<file path="config.mk">
export PLATFORM = ihp-sg13g2
export DESIGN_NAME = led7_muxn
export DESIGN_NICKNAME = d
export VERILOG_FILES = /design/src/rtl/led_pkg.sv /design/src/rtl/led7_hexdec.sv /design/src/rtl/led7_muxn.sv
export SDC_FILE = /design/constraint.sdc
export NUM_CORES = 1
export LEC_CHECK = 0
export BUFFER_PORTS_ARGS = -buffer_cell sg13g2_buf_4
export CORE_MARGIN = 17
export CORE_UTILIZATION = 59
export CTS_BUF_LIST = sg13g2_buf_8
export CTS_CLUSTER_SIZE = 5
export DETAILED_ROUTE_END_ITERATION = 12
export HOLD_SLACK_MARGIN = 0.12
export PLACE_DENSITY = 0.89
export SLEW_MARGIN = 20
export SYNTH_ARGS = -nofsm -noshare
export SYNTH_HDL_FRONTEND = slang
export SYNTH_SLANG_ARGS = --single-unit
</file>
<file path="constraint.sdc">
create_clock -name clk_in -period 4 [get_ports clk_in]
set_input_delay 1 -clock clk_in [delete_from_list [all_inputs] [get_ports clk_in]]
set_output_delay 1 -clock clk_in [all_outputs]
set_load 0.05 [all_outputs]
</file>
<file path="src/rtl/led_pkg.sv">
// Shared definitions for the multiplexed 7-segment display driver.
//   - Segment bit positions within the 8-bit segment bus {dp,g,f,e,d,c,b,a}
//   - Per-digit entry record {blink, blank, dp, code}
//   - 16-entry active-high hex glyph table (bits {g,f,e,d,c,b,a})
package led_pkg;

  localparam int unsigned SegA  = 0;
  localparam int unsigned SegB  = 1;
  localparam int unsigned SegC  = 2;
  localparam int unsigned SegD  = 3;
  localparam int unsigned SegE  = 4;
  localparam int unsigned SegF  = 5;
  localparam int unsigned SegG  = 6;
  localparam int unsigned SegDp = 7;

  typedef struct packed {
    logic       blink;
    logic       blank;
    logic       dp;
    logic [3:0] code;
  } entry_t;

  // Entries come out of reset blanked so nothing lights before software writes.
  localparam entry_t EntryReset = '{blink: 1'b0, blank: 1'b1, dp: 1'b0, code: 4'h0};

  // Index 0 is the rightmost element: glyph for code 0 is 7'h3F.
  localparam logic [15:0][6:0] HexGlyph = {
    7'h71, 7'h79, 7'h5E, 7'h39,  // F E d C
    7'h7C, 7'h77, 7'h6F, 7'h7F,  // b A 9 8
    7'h07, 7'h7D, 7'h6D, 7'h66,  // 7 6 5 4
    7'h4F, 7'h5B, 7'h06, 7'h3F   // 3 2 1 0
  };

endpackage

</file>
<file path="src/rtl/led7_hexdec.sv">
// Hex-to-7-segment decoder, active-high outputs.
// Ports:
//   code  in  4  hex digit to decode
//   dp    in  1  decimal point
//   seg   out 8  segments {dp,g,f,e,d,c,b,a}, 1 = lit
module led7_hexdec
  import led_pkg::*;
(
  input  logic [3:0] code,
  input  logic       dp,
  output logic [7:0] seg
);

  always_comb begin
    seg        = '0;
    seg[SegG:SegA] = HexGlyph[code];
    seg[SegDp] = dp;
  end

endmodule

</file>
<file path="src/rtl/led7_muxn.sv">
// Time-multiplexed driver for DIGITS 7-segment digits.
// Each digit owns a slot of 2^SLOT_W clocks; the digit enable is held off for
// the first DEAD clocks of a slot (anti-ghosting) and then gated by a simple
// brightness PWM taken from the top BRIGHT_W bits of the slot phase.
// Optional feature: define LED7_BLINK_EN to add an 8-bit frame counter; digits
// with the blink attribute go dark while counter bit 7 is set.
// Ports:
//   clk_in      in  1         clock
//   init        in  1         asynchronous active-high reset
//   wrn         in  1         active-low write strobe
//   addr        in  ADDR_W    digit index to write
//   data        in  4         hex code to write
//   dp_in       in  1         decimal point to write
//   blank_in    in  1         blank attribute to write
//   blink_in    in  1         blink attribute to write (ignored without LED7_BLINK_EN)
//   bright      in  BRIGHT_W  global brightness
//   seg         out 8         segments {dp,g,f,e,d,c,b,a}
//   pos         out DIGITS    digit enables
//   frame_tick  out 1         pulse when the scan wraps to digit 0
module led7_muxn
  import led_pkg::*;
#(
  parameter int unsigned DIGITS      = 8,
  parameter int unsigned ADDR_W      = 3,
  parameter int unsigned SLOT_W      = 10,
  parameter int unsigned DEAD        = 8,
  parameter int unsigned BRIGHT_W    = 3,
  parameter int unsigned SEG_ACT_LOW = 1,
  parameter int unsigned POS_ACT_LOW = 1
) (
  input  logic                clk_in,
  input  logic                init,
  input  logic                wrn,
  input  logic [ADDR_W-1:0]   addr,
  input  logic [3:0]          data,
  input  logic                dp_in,
  input  logic                blank_in,
  input  logic                blink_in,
  input  logic [BRIGHT_W-1:0] bright,
  output logic [7:0]          seg,
  output logic [DIGITS-1:0]   pos,
  output logic                frame_tick
);

  // XOR masks that turn active-high internal values into pin polarity.
  localparam logic [7:0]        SegOff = (SEG_ACT_LOW != 0) ? 8'hFF : 8'h00;
  localparam logic [DIGITS-1:0] PosOff = (POS_ACT_LOW != 0) ? '1 : '0;

  logic [SLOT_W-1:0] ph_q;
  logic [ADDR_W-1:0] dig_q;
  logic              frame_tick_q;
  entry_t            ent_q [DIGITS];
  logic [7:0]        seg_q;
  logic [DIGITS-1:0] pos_q;

  entry_t            cur;
  logic              blank_eff;
  logic              ph_wrap;
  logic              last_dig;
  logic [7:0]        seg_raw;
  logic [7:0]        seg_d;
  logic [DIGITS-1:0] pos_d;
  logic              lit;

  assign cur      = ent_q[dig_q];
  assign ph_wrap  = (ph_q == '1);
  assign last_dig = (dig_q == ADDR_W'(DIGITS - 1));

  // Scan counters.
  always_ff @(posedge clk_in or posedge init) begin
    if (init) begin
      ph_q         <= '0;
      dig_q        <= '0;
      frame_tick_q <= 1'b0;
    end else begin
      ph_q         <= ph_q + 1'b1;
      frame_tick_q <= ph_wrap && last_dig;
      if (ph_wrap) begin
        dig_q <= last_dig ? '0 : dig_q + 1'b1;
      end
    end
  end

  // Digit entry storage; out-of-range addresses are dropped.
  always_ff @(posedge clk_in or posedge init) begin
    if (init) begin
      for (int i = 0; i < DIGITS; i++) begin
        ent_q[i] <= EntryReset;
      end
    end else if (!wrn && (32'(addr) < DIGITS)) begin
      ent_q[addr] <= '{blink: blink_in, blank: blank_in, dp: dp_in, code: data};
    end
  end

`ifdef LED7_BLINK_EN
  logic [7:0] fcnt_q;

  always_ff @(posedge clk_in or posedge init) begin
    if (init) begin
      fcnt_q <= '0;
    end else if (frame_tick_q) begin
      fcnt_q <= fcnt_q + 8'd1;
    end
  end

  assign blank_eff = cur.blank | (cur.blink & fcnt_q[7]);
`else
  logic unused_blink;

  assign unused_blink = cur.blink;
  assign blank_eff    = cur.blank;
`endif

  led7_hexdec u_hexdec (
    .code (cur.code),
    .dp   (cur.dp),
    .seg  (seg_raw)
  );

  // Enable window: past the dead time and inside the brightness share of the slot.
  assign lit = (ph_q >= SLOT_W'(DEAD)) &&
               (ph_q[SLOT_W-1 -: BRIGHT_W] <= bright) &&
               !blank_eff;

  always_comb begin
    pos_d = '0;
    if (lit) begin
      pos_d[dig_q] = 1'b1;
    end
    seg_d = blank_eff ? 8'h00 : seg_raw;
  end

  always_ff @(posedge clk_in or posedge init) begin
    if (init) begin
      seg_q <= SegOff;
      pos_q <= PosOff;
    end else begin
      seg_q <= seg_d ^ SegOff;
      pos_q <= pos_d ^ PosOff;
    end
  end

  assign seg        = seg_q;
  assign pos        = pos_q;
  assign frame_tick = frame_tick_q;

endmodule

</file>
<file path="ihp-sg13g2_excerpts/config.mk">
# Excerpt of ihp-sg13g2/config.mk
# The design's config.mk overrides what is set with ?=.
export DONT_USE_CELLS += \
sg13g2_lgcp_1 \
sg13g2_sighold \
sg13g2_slgcp_1 \
sg13g2_dfrbp_2
export MIN_ROUTING_LAYER    ?= Metal2
export MAX_ROUTING_LAYER    ?= Metal5
</file>
<file path="ihp-sg13g2_excerpts/tech.lef">
# Excerpt of ihp-sg13g2/lef/sg13g2_tech.lef
LAYER Metal2
  TYPE ROUTING ;
  DIRECTION VERTICAL ;
  PITCH 0.48 ;
  WIDTH 0.20 ;
END Metal2
LAYER Metal3
  TYPE ROUTING ;
  DIRECTION HORIZONTAL ;
  PITCH 0.42 ;
  WIDTH 0.20 ;
END Metal3
LAYER Metal4
  TYPE ROUTING ;
  DIRECTION VERTICAL ;
  PITCH 0.48 ;
  WIDTH 0.20 ;
END Metal4
LAYER Metal5
  TYPE ROUTING ;
  DIRECTION HORIZONTAL ;
  PITCH 0.42 ;
  WIDTH 0.20 ;
END Metal5
# Excerpt of ihp-sg13g2/lef/sg13g2_stdcell.lef
SITE CoreSite
  CLASS CORE ;
  SIZE 0.48 BY 3.78 ;
END CoreSite
</file>
<file path="ihp-sg13g2_excerpts/setRC.tcl">
# Excerpt of ihp-sg13g2/setRC.tcl
# Resistance in kohm and capacitance in pF, per um of wire. Final timing uses extracted values instead.
set_layer_rc -layer Metal2 -resistance 2.53519E-03 -capacitance 1.69121E-04
set_layer_rc -layer Metal3 -resistance 1.54329E-03 -capacitance 1.82832E-04
set_layer_rc -layer Metal4 -resistance 6.31424E-04 -capacitance 1.66454E-04
set_layer_rc -layer Metal5 -resistance 6.84051E-04 -capacitance 8.57431E-05
set_wire_rc -signal -resistance 2.07259E-03 -capacitance 1.73072E-04
set_wire_rc -clock -resistance 2.48603E-03 -capacitance 1.44812E-04
</file>
<file path="ihp-sg13g2_excerpts/cells.lib">
/* Excerpt of the cell library that the flow read, with its values unchanged. It holds, for a
   selection of cell families, the type with the most instances after synthesis of the first run. It
   also covers part of the worst setup path after synthesis of the first run. Some of that path's
   arcs have their delay table, with only the index points near the path's slews and loads. Of an
   arc's conditions, only those that set its delay on the path are kept. The other tables are
   samples, cut to their first index points. Other cells, attributes and tables are omitted. */
/* ihp-sg13g2/lib/sg13g2_stdcell_typ_1p20V_25C.lib */
library (sg13g2_stdcell_typ_1p20V_25C) {
  delay_model : table_lookup;
  capacitive_load_unit (1,pf);
  leakage_power_unit : "1pW";
  time_unit : "1ns";
  voltage_unit : "1V";
  nom_temperature : 25;
  nom_voltage : 1.2;
  operating_conditions (sg13g2_stdcell_typ_1p20V_25C) {
    process : 1;
    temperature : 25;
    voltage : 1.2;
  }
  lu_table_template (TIMING_DELAY_7x7ds1) {
    variable_1 : input_net_transition;
    variable_2 : total_output_net_capacitance;
  }
  power_lut_template (passive_POWER_7x1ds1) {
    variable_1 : input_transition_time;
  }
  cell (sg13g2_and3_1) {
    area : 12.7008;
    pin (X) {
      direction : "output";
      function : "(A*B*C)";
      timing () {
        related_pin : "C";
        timing_sense : positive_unate;
        timing_type : combinational;
        cell_rise (TIMING_DELAY_7x7ds1) {
          index_1 ("0.0966, 0.174");
          index_2 ("0.001, 0.0234, 0.039");
          values ( \
            "0.132, 0.208011, 0.252019", \
            "0.152779, 0.230248, 0.274508" \
          );
        }
      }
    }
    pin (A) {
      direction : "input";
      capacitance : 0.00253572;
      rise_capacitance : 0.0025286;
      fall_capacitance : 0.00254283;
    }
    pin (B) {
      direction : "input";
      capacitance : 0.00251441;
      rise_capacitance : 0.00255653;
      fall_capacitance : 0.00247229;
    }
    pin (C) {
      direction : "input";
      capacitance : 0.00252248;
      rise_capacitance : 0.00257661;
      fall_capacitance : 0.00246835;
    }
  }
  cell (sg13g2_buf_1) {
    area : 7.2576;
    pin (X) {
      direction : "output";
      function : "A";
      timing () {
        related_pin : "A";
        timing_sense : positive_unate;
        timing_type : combinational;
        cell_rise (TIMING_DELAY_7x7ds1) {
          index_1 ("0.0186, 0.0966");
          index_2 ("0.0234, 0.039");
          values ( \
            "0.115315, 0.158891", \
            "0.149228, 0.192875" \
          );
        }
      }
    }
    pin (A) {
      direction : "input";
      capacitance : 0.00226339;
      rise_capacitance : 0.00229273;
      fall_capacitance : 0.00223405;
    }
  }
  cell (sg13g2_dfrbpq_1) {
    area : 48.9888;
    cell_leakage_power : 510.516;
    pin (Q) {
      direction : "output";
      function : "IQ";
    }
    pin (CLK) {
      direction : "input";
      capacitance : 0.00276968;
      rise_capacitance : 0.00296935;
      fall_capacitance : 0.00253673;
      internal_power () {
        rise_power (passive_POWER_7x1ds1) {
          index_1 ("0.0186, 0.0966");
          values ( \
            "0.0110468, 0.0106605" \
          );
        }
      }
    }
    pin (D) {
      direction : "input";
      capacitance : 0.00141962;
      rise_capacitance : 0.00140953;
      fall_capacitance : 0.00142972;
    }
    pin (RESET_B) {
      direction : "input";
      capacitance : 0.00508666;
      rise_capacitance : 0.00509659;
      fall_capacitance : 0.00507838;
    }
    ff (IQ,IQN) {
      clear : "RESET_B'";
      clocked_on : "CLK";
      next_state : "D";
    }
  }
  cell (sg13g2_inv_1) {
    area : 5.4432;
    cell_leakage_power : 63.0032;
    pin (Y) {
      direction : "output";
      function : "!(A)";
    }
    pin (A) {
      direction : "input";
      capacitance : 0.00286745;
      rise_capacitance : 0.0029192;
      fall_capacitance : 0.00281571;
    }
  }
  cell (sg13g2_mux2_1) {
    area : 18.144;
    cell_leakage_power : 246.339;
    pin (X) {
      direction : "output";
      function : "(!S*A0)+(S*A1)";
      timing () {
        related_pin : "S";
        timing_sense : negative_unate;
        timing_type : combinational;
        when : "(A0 * !A1)";
        cell_fall (TIMING_DELAY_7x7ds1) {
          index_1 ("0.0966, 0.174, 0.3294");
          index_2 ("0.001, 0.0234, 0.039");
          values ( \
            "0.171992, 0.237997, 0.274246", \
            "0.193266, 0.259153, 0.295551", \
            "0.223782, 0.289763, 0.326061" \
          );
        }
      }
    }
    pin (A0) {
      direction : "input";
      capacitance : 0.00278055;
      rise_capacitance : 0.00282301;
      fall_capacitance : 0.00273808;
    }
    pin (A1) {
      direction : "input";
      capacitance : 0.00288461;
      rise_capacitance : 0.0029269;
      fall_capacitance : 0.00284232;
    }
    pin (S) {
      direction : "input";
      capacitance : 0.00505031;
      rise_capacitance : 0.00509659;
      fall_capacitance : 0.00500403;
    }
  }
  cell (sg13g2_nand2_1) {
    area : 7.2576;
    cell_leakage_power : 81.2456;
    pin (Y) {
      direction : "output";
      function : "!(A*B)";
    }
    pin (A) {
      direction : "input";
      capacitance : 0.00288593;
      rise_capacitance : 0.00292764;
      fall_capacitance : 0.00284422;
    }
    pin (B) {
      direction : "input";
      capacitance : 0.00297812;
      rise_capacitance : 0.00309603;
      fall_capacitance : 0.0028602;
    }
  }
  cell (sg13g2_nor2_1) {
    area : 7.2576;
    cell_leakage_power : 82.9235;
    pin (Y) {
      direction : "output";
      function : "!(A+B)";
    }
    pin (A) {
      direction : "input";
      capacitance : 0.00304068;
      rise_capacitance : 0.00301218;
      fall_capacitance : 0.00306918;
    }
    pin (B) {
      direction : "input";
      capacitance : 0.00291906;
      rise_capacitance : 0.00299277;
      fall_capacitance : 0.00284534;
    }
  }
  cell (sg13g2_nor2b_1) {
    area : 9.072;
    pin (Y) {
      direction : "output";
      function : "!(A+!B_N)";
      timing () {
        related_pin : "B_N";
        timing_sense : positive_unate;
        timing_type : combinational;
        cell_rise (TIMING_DELAY_7x7ds1) {
          index_1 ("0.0186, 0.0966, 0.174");
          index_2 ("0.001, 0.0234");
          values ( \
            "0.0718906, 0.203199", \
            "0.105429, 0.236985", \
            "0.126989, 0.258726" \
          );
        }
      }
    }
    pin (A) {
      direction : "input";
      capacitance : 0.00292348;
      rise_capacitance : 0.00299738;
      fall_capacitance : 0.00284958;
    }
    pin (B_N) {
      direction : "input";
      capacitance : 0.00226593;
      rise_capacitance : 0.00229613;
      fall_capacitance : 0.00223574;
    }
  }
}
</file>
==> Use of the excerpt's cells after synthesis of the first run <==
{ "synth_cell_usage": {"columns": ["cell", "count", "total_area_um2"], "rows": [
  ["dfrbpq_1", 78, 3821.1],
  ["mux2_1", 49, 889.1],
  ["inv_1", 25, 136.1],
  ["nand2_1", 20, 145.2],
  ["nor2_1", 16, 116.1],
  ["nor2b_1", 7, 63.5],
  ["and3_1", 6, 76.2],
  ["buf_1", 4, 29.0],
  ["types not in the excerpt (25)", 90, 1317.2],
  ["all cells", 295, 6593.5]
]} }

==> Slew, load and delay along the worst setup path after synthesis of the first run <==
OpenSTA, ideal clock, no wires.
{ "synth_path_start": {"kind": "input to register", "port_arrival_ns": 1.0000} }
{ "synth_path_arcs": {"columns": ["cell", "arc", "edges", "input_slew_ns", "output_load_pF", "cell_delay_ns", "out_arrival_ns"], "rows": [
  ["nor2b_1", "B_N to Y", "rise to rise", 0.0000, 0.0114, 0.1246, 1.1246],
  ["and3_1", "C to X", "rise to rise", 0.1109, 0.0023, 0.1402, 1.2648],
  ["buf_1", "A to X", "rise to rise", 0.0304, 0.0316, 0.1433, 1.4081],
  ["mux2_1", "S to X", "rise to fall", 0.1366, 0.0014, 0.1843, 1.5924]
]} }
{ "synth_path_end": {"arrival_ns": 1.5924, "t_required_ns": 3.8784, "path_slack_ns": 2.2860} }

==> metrics.md, run 1 <==
| Metric | Value |
|---|---|
| Status | complete, but fails checks |
| Failing checks | max-fanout violations |
| Worst R2R Path Depth | 8 |
| Hold crit path type | flip-flop to flip-flop |
| Synthesized instance count | 295 |
| Share of layout cells above drive strength 1 | 15.2% |
| Post-route insts no fill | 355 |
| Net Count, Synth | 311 |
| Number of buffers on the longest clock path | 2 |
| Tap cell count | 0 |
| Clock sink total | 78 |
| Slew Limit Fails | 0 |
| First-pass GRT wire length | 16.1 mm |
| Power per cell area | 272 nW/µm² |
| First drt pass iteration count | 4 |
| Fmax achieved | 517 MHz |
| Final layout net count | 371 |
| Yosys top cell by area | dfrbpq_1 |
| Clock H-tree levels | 4 |
| R2r endpoint | seg[0] |
| Via count | 2,283 |
| Sequential area share after synthesis | 58.0% |
| Gr usage total | 7.49% |
| Fillers | 459 |
| Boundary pin count | 33 |
| Setup TNS Final | 0 ps |
| Worst-path fanout max | 8 |
| Clock skew | 3.66 ps |
| Starting Density | 61.5% |
| R2R setup slack | 2360 ps |
| Post-CTS setup buffer count | 0 |
| Ys flop type | dfrbpq_1 |
| Share of the synthesized area in the top cell type | 58.0% |
| Worst slew margin | 86.4% |
| Final Hold Viols | 0 |
| Grt ovf | 0 |
| Critical Path Source Type | input pin |
| GP Congestion | 0.493 |
| WHS | 284 ps |
| Post-CTS sizing | 0 |
| Post-route ant nets | 0 |
| Tot Pwr | 2030 µW |
| LEAKAGE | 0.260 µW |
| DRT iter0 DRCs | 187 |
| CTS tree | built |
| Synthesis-to-layout area growth | 13.1% |
| Worst Setup End Kind | async pin |
| R2r startpoint | dig_q[0] |
| DRC | 0 |
| Hold path startpoint | ent_q[40] |
| Reg clk slew, reported paths | 30 ps |
| DR WL Metal3 | 4.19 mm |
| FF+latch area | 3820 µm² |
| Die width | 140 µm |
| Fin crit period | 1930 ps |
| Largest cells by area after synthesis | dfrbpq_1 58%, mux2_1 13%, mux4_1 5.2% |
| Post-Synthesis Cell Area | 6590 µm² |
| Root cell of the clock tree | buf_8 |
| Count leader, synth | dfrbpq_1 |
| Area of the multi-input gates | 2470 µm² |
| Peak supply drop | 1.64 mV |
| Unrepaired setup endpoints after global routing | false |
| Top cells by count, synth | 78 x dfrbpq_1, 49 x mux2_1, 25 x inv_1 |
| Core Area | 10,700 µm² |
| Avg Vias per Cell | 6.43 |
| Final Util | 69.5% |
| Post-synthesis register bit count | 78 |
| Die Height | 140 µm |
| Worst Hold Endpoint | ent_q[40] |
| Worst EP required | 4040 ps |
| Crit path kind | input pin to async pin |
| Actual slew at the worst max-slew pin | 340 ps |
| Tcrit/Tclk final | 48.3% |
| Cell row count | 27 |
| Wire length on Metal2 | 5.31 mm |
| Hold-fix buffers at CTS | 0 |
| Placed Cells | 336 |
| WL per Instance | 27.7 µm |
| Number of global-route vias before repair | 2,379 |
| Hold path cells | 2 |
| DP HPWL | 7.35 mm |
| Antenna Cells | 0 |
| Largest net degree at the start of global routing | 17 |
| Clock latency on the worst-skew pair | 230 ps |
| Max cap viols | 0 |
| Max-fanout violation count | 1 |
| Total number of yosys warnings | 1 |
| Metal4 wire len | 354 µm |
| Setup Viol. Count Final | 0 |
| WL final | 9.85 mm |
| Cell variety after synth | 33 |
| I/O Buffers | 31 |
| Critical Path AT | 1970 ps |
| Die ar. | 19,500 µm² |
| Initial antenna violation count | 0 |
| Inserted Clock Buffers | 17 |
| Syn_area_per_cell | 22.4 µm² |
-- area by class of cell --
| class | count | share of cell area [%] |
|---|---|---|
| flip-flops and latches | 78 | 51.3 |
| multi-input cells | 179 | 33.1 |
| repair buffers | 53 | 8.18 |
| clock buffers | 17 | 5.38 |
| inverters | 26 | 1.92 |
| clock inverters | 2 | 0.146 |
-- worst max-delay path, stage by stage --
cell and delay [ps]:
buf_4 60, inv_1 150, buf_1 250, buf_1 260
buf_1 270
-- routing by layer --
| layer | share of wire, % | GRT usage, % | up-vias |
|---|---|---|---|
| Metal1 | - | - | 1217 |
| Metal3 | 43 | 11.5 | 59 |
| Metal4 | 3.6 | 0.0716 | 0 |
| Metal2 | 54 | 19.3 | 1007 |
| Metal5 | 0 | 0 | - |
-- cell families (layout without fill, tap and decap cells) --
family / count (synthesis) / in the layout / share of synthesized area (%)
simple gates: 81 / 81 / 11.4
flops: 78 / 78 / 58.0
buf+inv: 38 / 98 / 4.60
compound gates: 26 / 26 / 4.18
xor+xnor: 13 / 13 / 2.86
mux: 59 / 59 / 19.0
-- how the worst max path moves through the flow --
| stage | slack (ps) | to | cells after the start | from |
|---|---|---|---|---|
| 4_1_cts | 2070 | ent_q[1] | 5 | init |
| 3_5_place_dp | 1840 | dig_q[2] | 5 | init |
| 6_report | 2070 | dig_q[0] | 5 | init |
| 5_1_grt | 1990 | ent_q[1] | 5 | init |
| 2_1_floorplan | 1440 | dig_q[0] | 1 | init |
| 3_3_place_gp | 1900 | dig_q[2] | 5 | init |
-- per-stage QoR --
| step | instance area, µm² | worst slack [ps] |
|---|---|---|
| floorplan | 6590 | 1440 |
| global placement | 7040 | 1900 |
| detailed placement | 7040 | 1840 |
| CTS | 7460 | 2070 |
| global route | 7460 | 1990 |
| finish | 7460 | 2070 |
-- sequential cells by signal (all words and copies together) (netlist names) --
signal / count
seg: 8
pos: 8
dig_q: 3
ent_q: 48
frame_tick: 1
ph_q: 10
-- cells in the final DEF (no fill, tap or decap) --
master | synthesis | layout
nand3_1 | 4 | 4
mux4_1 | 9 | 9
buf_8 | 0 | 17
a21o_1 | 1 | 1
a21oi_2 | 1 | 1
inv_2 | 1 | 1
and4_1 | 7 | 7
nor4_2 | 1 | 1
xnor2_1 | 9 | 9
and3_1 | 6 | 6
nor4_1 | 1 | 1
nand2b_1 | 3 | 3
and2_1 | 5 | 5
mux2_1 | 49 | 49
a21oi_1 | 8 | 8
a221oi_1 | 5 | 5
o21ai_1 | 9 | 9
mux2_2 | 1 | 1
dfrbpq_1 | 78 | 78
nor2b_1 | 7 | 7
nor2_2 | 1 | 1
or2_1 | 1 | 1
buf_1 | 4 | 22
nor3_1 | 7 | 7
a22oi_1 | 2 | 2
buf_4 | 4 | 31
nor2_1 | 16 | 16
inv_1 | 25 | 27
xor2_1 | 4 | 4
nand2b_2 | 1 | 1
nand4_1 | 1 | 1
nand2_1 | 20 | 20
-- power breakdown --
group / internal [µW] / switching, µW / total, µW
clock network: 310 / 191 / 502
registers: 1210 / 40.1 / 1250
logic: 136 / 140 / 275
total: 1660 / 371 / 2030
Power figures use the tool's default switching activity.
==> run 2: changes to the inputs <==
- CORE_UTILIZATION: 59 -> 54
- PLACE_DENSITY: 0.89 -> 0.86
- clock period: 4 -> 1.74 ns (I/O delays scaled with it)
==> metrics.md, run 2 (same netlist as run 1, synthesis figures left out) <==
| Metric | Value |
|---|---|
| Inserted Clock Buffers | 17 |
| CP delay by family, top | compound AO/OA/AOI/OAI gates |
| Grt ovf | 0 |
| Starting Density | 56.7% |
| Fin crit period | 1580 ps |
| Critical Path AT | 1670 ps |
| Tap cell count | 0 |
| Max cap viols | 0 |
| Commonest non-fill, non-tap cell in the layout | dfrbpq_1 |
| Boundary pin count | 33 |
| Root cell of the clock tree | buf_8 |
| Tcrit/Tclk final | 91.1% |
| Clock latency on the worst-skew pair | 230 ps |
| DRT iter0 DRCs | 179 |
| Worst Setup End Kind | flip-flop |
| GP Congestion | 0.482 |
| Crit path from | dig_q[0] |
| Post-CTS sizing | 0 |
| Max reg flops | 48 |
| Critical Path Source Type | flip-flop |
| Largest net degree at the start of global routing | 17 |
| WL final | 10.1 mm |
| DR WL Metal3 | 4.31 mm |
| Largest regs | ent_q: 48 flops, ph_q: 10 flops |
| CP Cell Sequence | mux2_1 -> mux2_1 -> a221oi_1 -> buf_1 -> nand2b_1 -> o21ai_1 -> a221oi_1 |
| Metal4 wire len | 276 µm |
| Final Hold Viols | 0 |
| Hold crit path type | flip-flop to flip-flop |
| Core Area | 11,600 µm² |
| Worst R2R Path Depth | 7 |
| Number of buffers on the longest clock path | 2 |
| Max stage delay on crit path | 310 ps |
| WL per Instance | 28.2 µm |
| Fillers | 537 |
| Wire length on Metal2 | 5.56 mm |
| I/O Buffers | 31 |
| DP HPWL | 7.30 mm |
| Setup TNS Final | 0 ps |
| Reg clk slew, reported paths | 30 ps |
| Status | complete, but fails checks |
| CTS tree | built |
| Final instance area | 7500 µm² |
| Cell row count | 28 |
| Final layout net count | 376 |
| LEAKAGE | 0.314 µW |
| Max-fanout violation count | 1 |
| DRC | 0 |
| Setup Viol. Count Final | 0 |
| First-pass GRT wire length | 16.3 mm |
| Power per cell area | 625 nW/µm² |
| Post-CTS setup buffer count | 0 |
| WHS | 289 ps |
| Clock skew | 2.99 ps |
| Unrepaired setup endpoints after global routing | false |
| Most flops, register | ent_q |
| Number of global-route vias before repair | 2,435 |
| Worst-path fanout max | 8 |
| First drt pass iteration count | 4 |
| Worst Hold Endpoint | ph_q[2] |
| Hold path cells | 1 |
| Worst slew margin | 86.8% |
| Gr usage total | 7.00% |
| Crit path buf inv count | 1 |
| Slowest cell on the critical path | dfrbpq_1 |
| Avg Vias per Cell | 6.43 |
| R2r startpoint | dig_q[0] |
| Via count | 2,315 |
| Cell Area, Placed | 7090 µm² |
| Most frequent cells in the layout | 78 x dfrbpq_1, 49 x mux2_1, 31 x buf_4 |
| Actual slew at the worst max-slew pin | 330 ps |
| R2R setup slack | 160 ps |
| Hold-fix buffers at CTS | 0 |
| R2r endpoint | seg[6] |
| Antenna Cells | 0 |
| Worst EP required | 1820 ps |
| Clock sink total | 78 |
| Final Util | 64.5% |
| Post-route ant nets | 0 |
| Die ar. | 20,900 µm² |
| Crit path kind | flip-flop to flip-flop |
| Share of layout cells above drive strength 1 | 16.7% |
| Initial antenna violation count | 0 |
| Synthesis-to-layout area growth | 13.8% |
| Die width | 145 µm |
| Clock H-tree levels | 4 |
| Fmax achieved | 631 MHz |
| Hold path startpoint | ph_q[2] |
| Failing checks | max-fanout violations |
| Slew Limit Fails | 0 |
| Die Height | 145 µm |
| Tot Pwr | 4690 µW |
| Peak supply drop | 4.62 mV |
run 2: cell types whose count changed in the layout (fill, tap and decap cells not counted), sizes merged:
cell  previous run  this run
buf             70        75
run 2: area by class of cell:
cell class                      count  area [µm²]  share of cell area [%]
Sequential cell                    78        3820                    50.9
Inverter                           26         145                    1.93
Clock inverter                      2        10.9                   0.145
Clock buffer                       17         401                    5.34
Multi-Input combinational cell    179        2470                    32.9
Timing Repair Buffer               58         655                    8.73
run 2: how the worst max path moves through the flow:
stage,slack [ps],depth (start not counted),endpoint
final,160,7,seg[6]
after global routing,0.7,7,seg[6]
after CTS,130,7,seg[6]
after detailed placement,150,7,seg[6]
after global placement,230,7,seg[2]
after floorplan,420,1,dig_q[0]
run 2: layer usage:
metal / part of all wire, % / up-vias / track usage [%]
Metal3: 42 / 53 / 10.6
Metal5: 0 / - / 0
Metal1: - / 1226 / -
Metal4: 2.7 / 0 / 0.0657
Metal2: 55 / 1036 / 18.2
run 2: through the flow:
stage,instances,setup WS (ps)
after detailed placement,341,147
final,360,156
after floorplan,295,419
after CTS,360,134
after global routing,360,0.689
after global placement,341,232
run 2: power by group:
group | switching (µW) | internal [µW] | total [µW]
logic | 328 | 316 | 644
registers | 95.3 | 2790 | 2890
clock network | 446 | 713 | 1160
==> run 3: changes to the inputs <==
- SYNTH_HIERARCHICAL: default -> 1
==> metrics.md, run 3 <==
| Metric | Value |
|---|---|
| Syn_area_per_cell | 21.4 µm² |
| Cell Area, Placed | 7160 µm² |
| Placed Cells | 353 |
| WL final | 9.97 mm |
| Core Area | 11,700 µm² |
| Top cells by count, synth | 78 x dfrbpq_1, 50 x mux2_1, 35 x inv_1 |
| Crit path buf inv count | 4 |
| DRT iter0 DRCs | 158 |
| Largest net degree at the start of global routing | 17 |
| Slowest cell on the critical path | dfrbpq_1 |
| Die Height | 145 µm |
| Critical Path AT | 1620 ps |
| Hold-fix buffers at CTS | 0 |
| Tot Pwr | 4690 µW |
| Inserted Clock Buffers | 17 |
| Setup Viol. Count Final | 0 |
| Total number of yosys warnings | 4 |
| Post-route ant nets | 0 |
| Post-route insts no fill | 372 |
| Grt ovf | 0 |
| Post-Synthesis Cell Area | 6690 µm² |
| Synthesis-to-layout area growth | 13.1% |
| Gr usage total | 6.93% |
| Crit. path cell count | 9 |
| Boundary pin count | 33 |
| CP Cell Sequence | buf_2 -> inv_1 -> mux2_1 -> buf_1 -> nor2b_1 -> nor3_1 -> a221oi_1 -> inv_1 -> nor3_1 |
| Area of the multi-input gates | 2490 µm² |
| First-pass GRT wire length | 16.4 mm |
| Antenna Cells | 0 |
| Avg Vias per Cell | 6.49 |
| Largest cells by area after synthesis | dfrbpq_1 57%, mux2_1 14%, mux4_1 5.7% |
| LEAKAGE | 0.317 µW |
| Crit path kind | flip-flop to flip-flop |
| WL per Instance | 26.8 µm |
| Tcrit/Tclk final | 88.2% |
| Clock sink total | 78 |
| CTS tree | built |
| Number of buffers on the longest clock path | 2 |
| Cell row count | 28 |
| Actual slew at the worst max-slew pin | 395 ps |
| Max reg flops | 48 |
| Peak supply drop | 6.90 mV |
| Crit path to | seg[5] |
| Worst slew margin | 84.2% |
| Fillers | 530 |
| R2r startpoint | dig_q[0] |
| Ys flop type | dfrbpq_1 |
| Final instance area | 7570 µm² |
| Fmax achieved | 651 MHz |
| First drt pass iteration count | 5 |
| Starting Density | 57.0% |
| CP delay by family, top | buffers and inverters |
| Hold path cells | 2 |
| Wire length on Metal2 | 5.14 mm |
| Cell variety after synth | 30 |
| DR WL Metal3 | 4.47 mm |
| FF+latch area | 3820 µm² |
| Reg clk slew, reported paths | 30 ps |
| Root cell of the clock tree | buf_8 |
| Final Hold Viols | 0 |
| Yosys top cell by area | dfrbpq_1 |
| Crit path from | dig_q[0] |
| Failing checks | max-fanout violations |
| Post-CTS setup buffer count | 0 |
| Worst-path fanout max | 8 |
| Most flops, register | ent_q |
| I/O Buffers | 31 |
| Commonest non-fill, non-tap cell in the layout | dfrbpq_1 |
| Unrepaired setup endpoints after global routing | false |
| Via count | 2,414 |
| Fin crit period | 1540 ps |
| Tap cell count | 0 |
| Metal4 wire len | 328 µm |
| Final layout net count | 388 |
| R2r endpoint | seg[5] |
| DRC | 0 |
| Number of global-route vias before repair | 2,540 |
| Worst Setup End Kind | flip-flop |
| Worst R2R Path Depth | 9 |
| Die ar. | 21,100 µm² |
| Most frequent cells in the layout | 78 x dfrbpq_1, 50 x mux2_1, 36 x inv_1 |
| R2R setup slack | 200 ps |
| Share of the synthesized area in the top cell type | 57.1% |
| Critical Path Source Type | flip-flop |
| Max-fanout violation count | 1 |
| GP Congestion | 0.512 |
| Post-synthesis register bit count | 78 |
| Synthesized instance count | 313 |
| Worst EP required | 1830 ps |
| Setup ws final | 204 ps |
| Count leader, synth | dfrbpq_1 |
| DP HPWL | 7.16 mm |
| Power per cell area | 620 nW/µm² |
| Share of layout cells above drive strength 1 | 15.9% |
| Initial antenna violation count | 0 |
| Max stage delay on crit path | 330 ps |
| Largest regs | ent_q: 48 flops, ph_q: 10 flops |
| Status | complete, but fails checks |
| Max cap viols | 0 |
| Sequential area share after synthesis | 57.1% |
| Die width | 145 µm |
| Post-CTS sizing | 0 |
| Net Count, Synth | 329 |
| Clock H-tree levels | 4 |
| Clock skew | 7.25 ps |
| Worst slack, placed | 235 ps |
| Slew Limit Fails | 0 |
| Setup TNS Final | 0 ps |
| Clock latency on the worst-skew pair | 230 ps |
| Hold crit path type | flip-flop to flip-flop |
[run 3: layer usage]
| layer | vias to the layer above | global-route usage [%] | part of all wire (%) |
|---|---|---|---|
| Metal1 | 1262 | - | - |
| Metal2 | 1084 | 17.9 | 52 |
| Metal3 | 66 | 10.7 | 45 |
| Metal4 | 2 | 0 | 3.3 |
| Metal5 | - | 0 | 0.32 |
[run 3: worst min path at each step]
stage                      endpoint  slack, ps       from
after global routing      ent_q[47]        300  ent_q[47]
after CTS                 ent_q[26]        290  ent_q[26]
after detailed placement  ent_q[26]        280  ent_q[26]
final                     ent_q[26]        290  ent_q[26]
after floorplan              pos[3]        260  ent_q[33]
after global placement    ent_q[19]        270  ent_q[19]
[run 3: cell families (layout without fill, tap and decap cells)]
kind of cell	after synthesis	after routing	share of synthesized area (%)
multiplexers	60	60	19.2
AO/OA/AOI/OAI	23	23	3.36
flip-flops	78	78	57.1
AND/OR/NAND/NOR	88	88	11.8
XOR/XNOR	13	13	2.82
buffers and inverters	51	110	5.64
[run 3: tightest hold or removal path: cells and delay by family, from the launching register on]
| family | cells | cell delay, ps |
|---|---|---|
| AO/OA/AOI/OAI | 1 | 40 |
| AND/OR/NAND/NOR | 1 | 40 |
| flip-flops | 1 | 180 |
[run 3: final cells by class]
type / instances / area share (%)
sequential: 78 / 50.5
multi-input combinational: 184 / 32.9
timing repair buffer: 56 / 8.60
clock buffer: 17 / 5.30
inverter: 35 / 2.54
clock inverter: 2 / 0.144
[run 3: power breakdown]
part	internal [µW]	switching, µW
sequential	2790	92.4
clock	713	448
combinational	318	330
[run 3: through the flow]
step,hold slack [ps],utilization (%)
2_1_floorplan,262,-
3_3_place_gp,272,61.0
3_5_place_dp,277,61.0
4_1_cts,285,64.5
5_1_grt,299,64.5
6_report,289,64.5
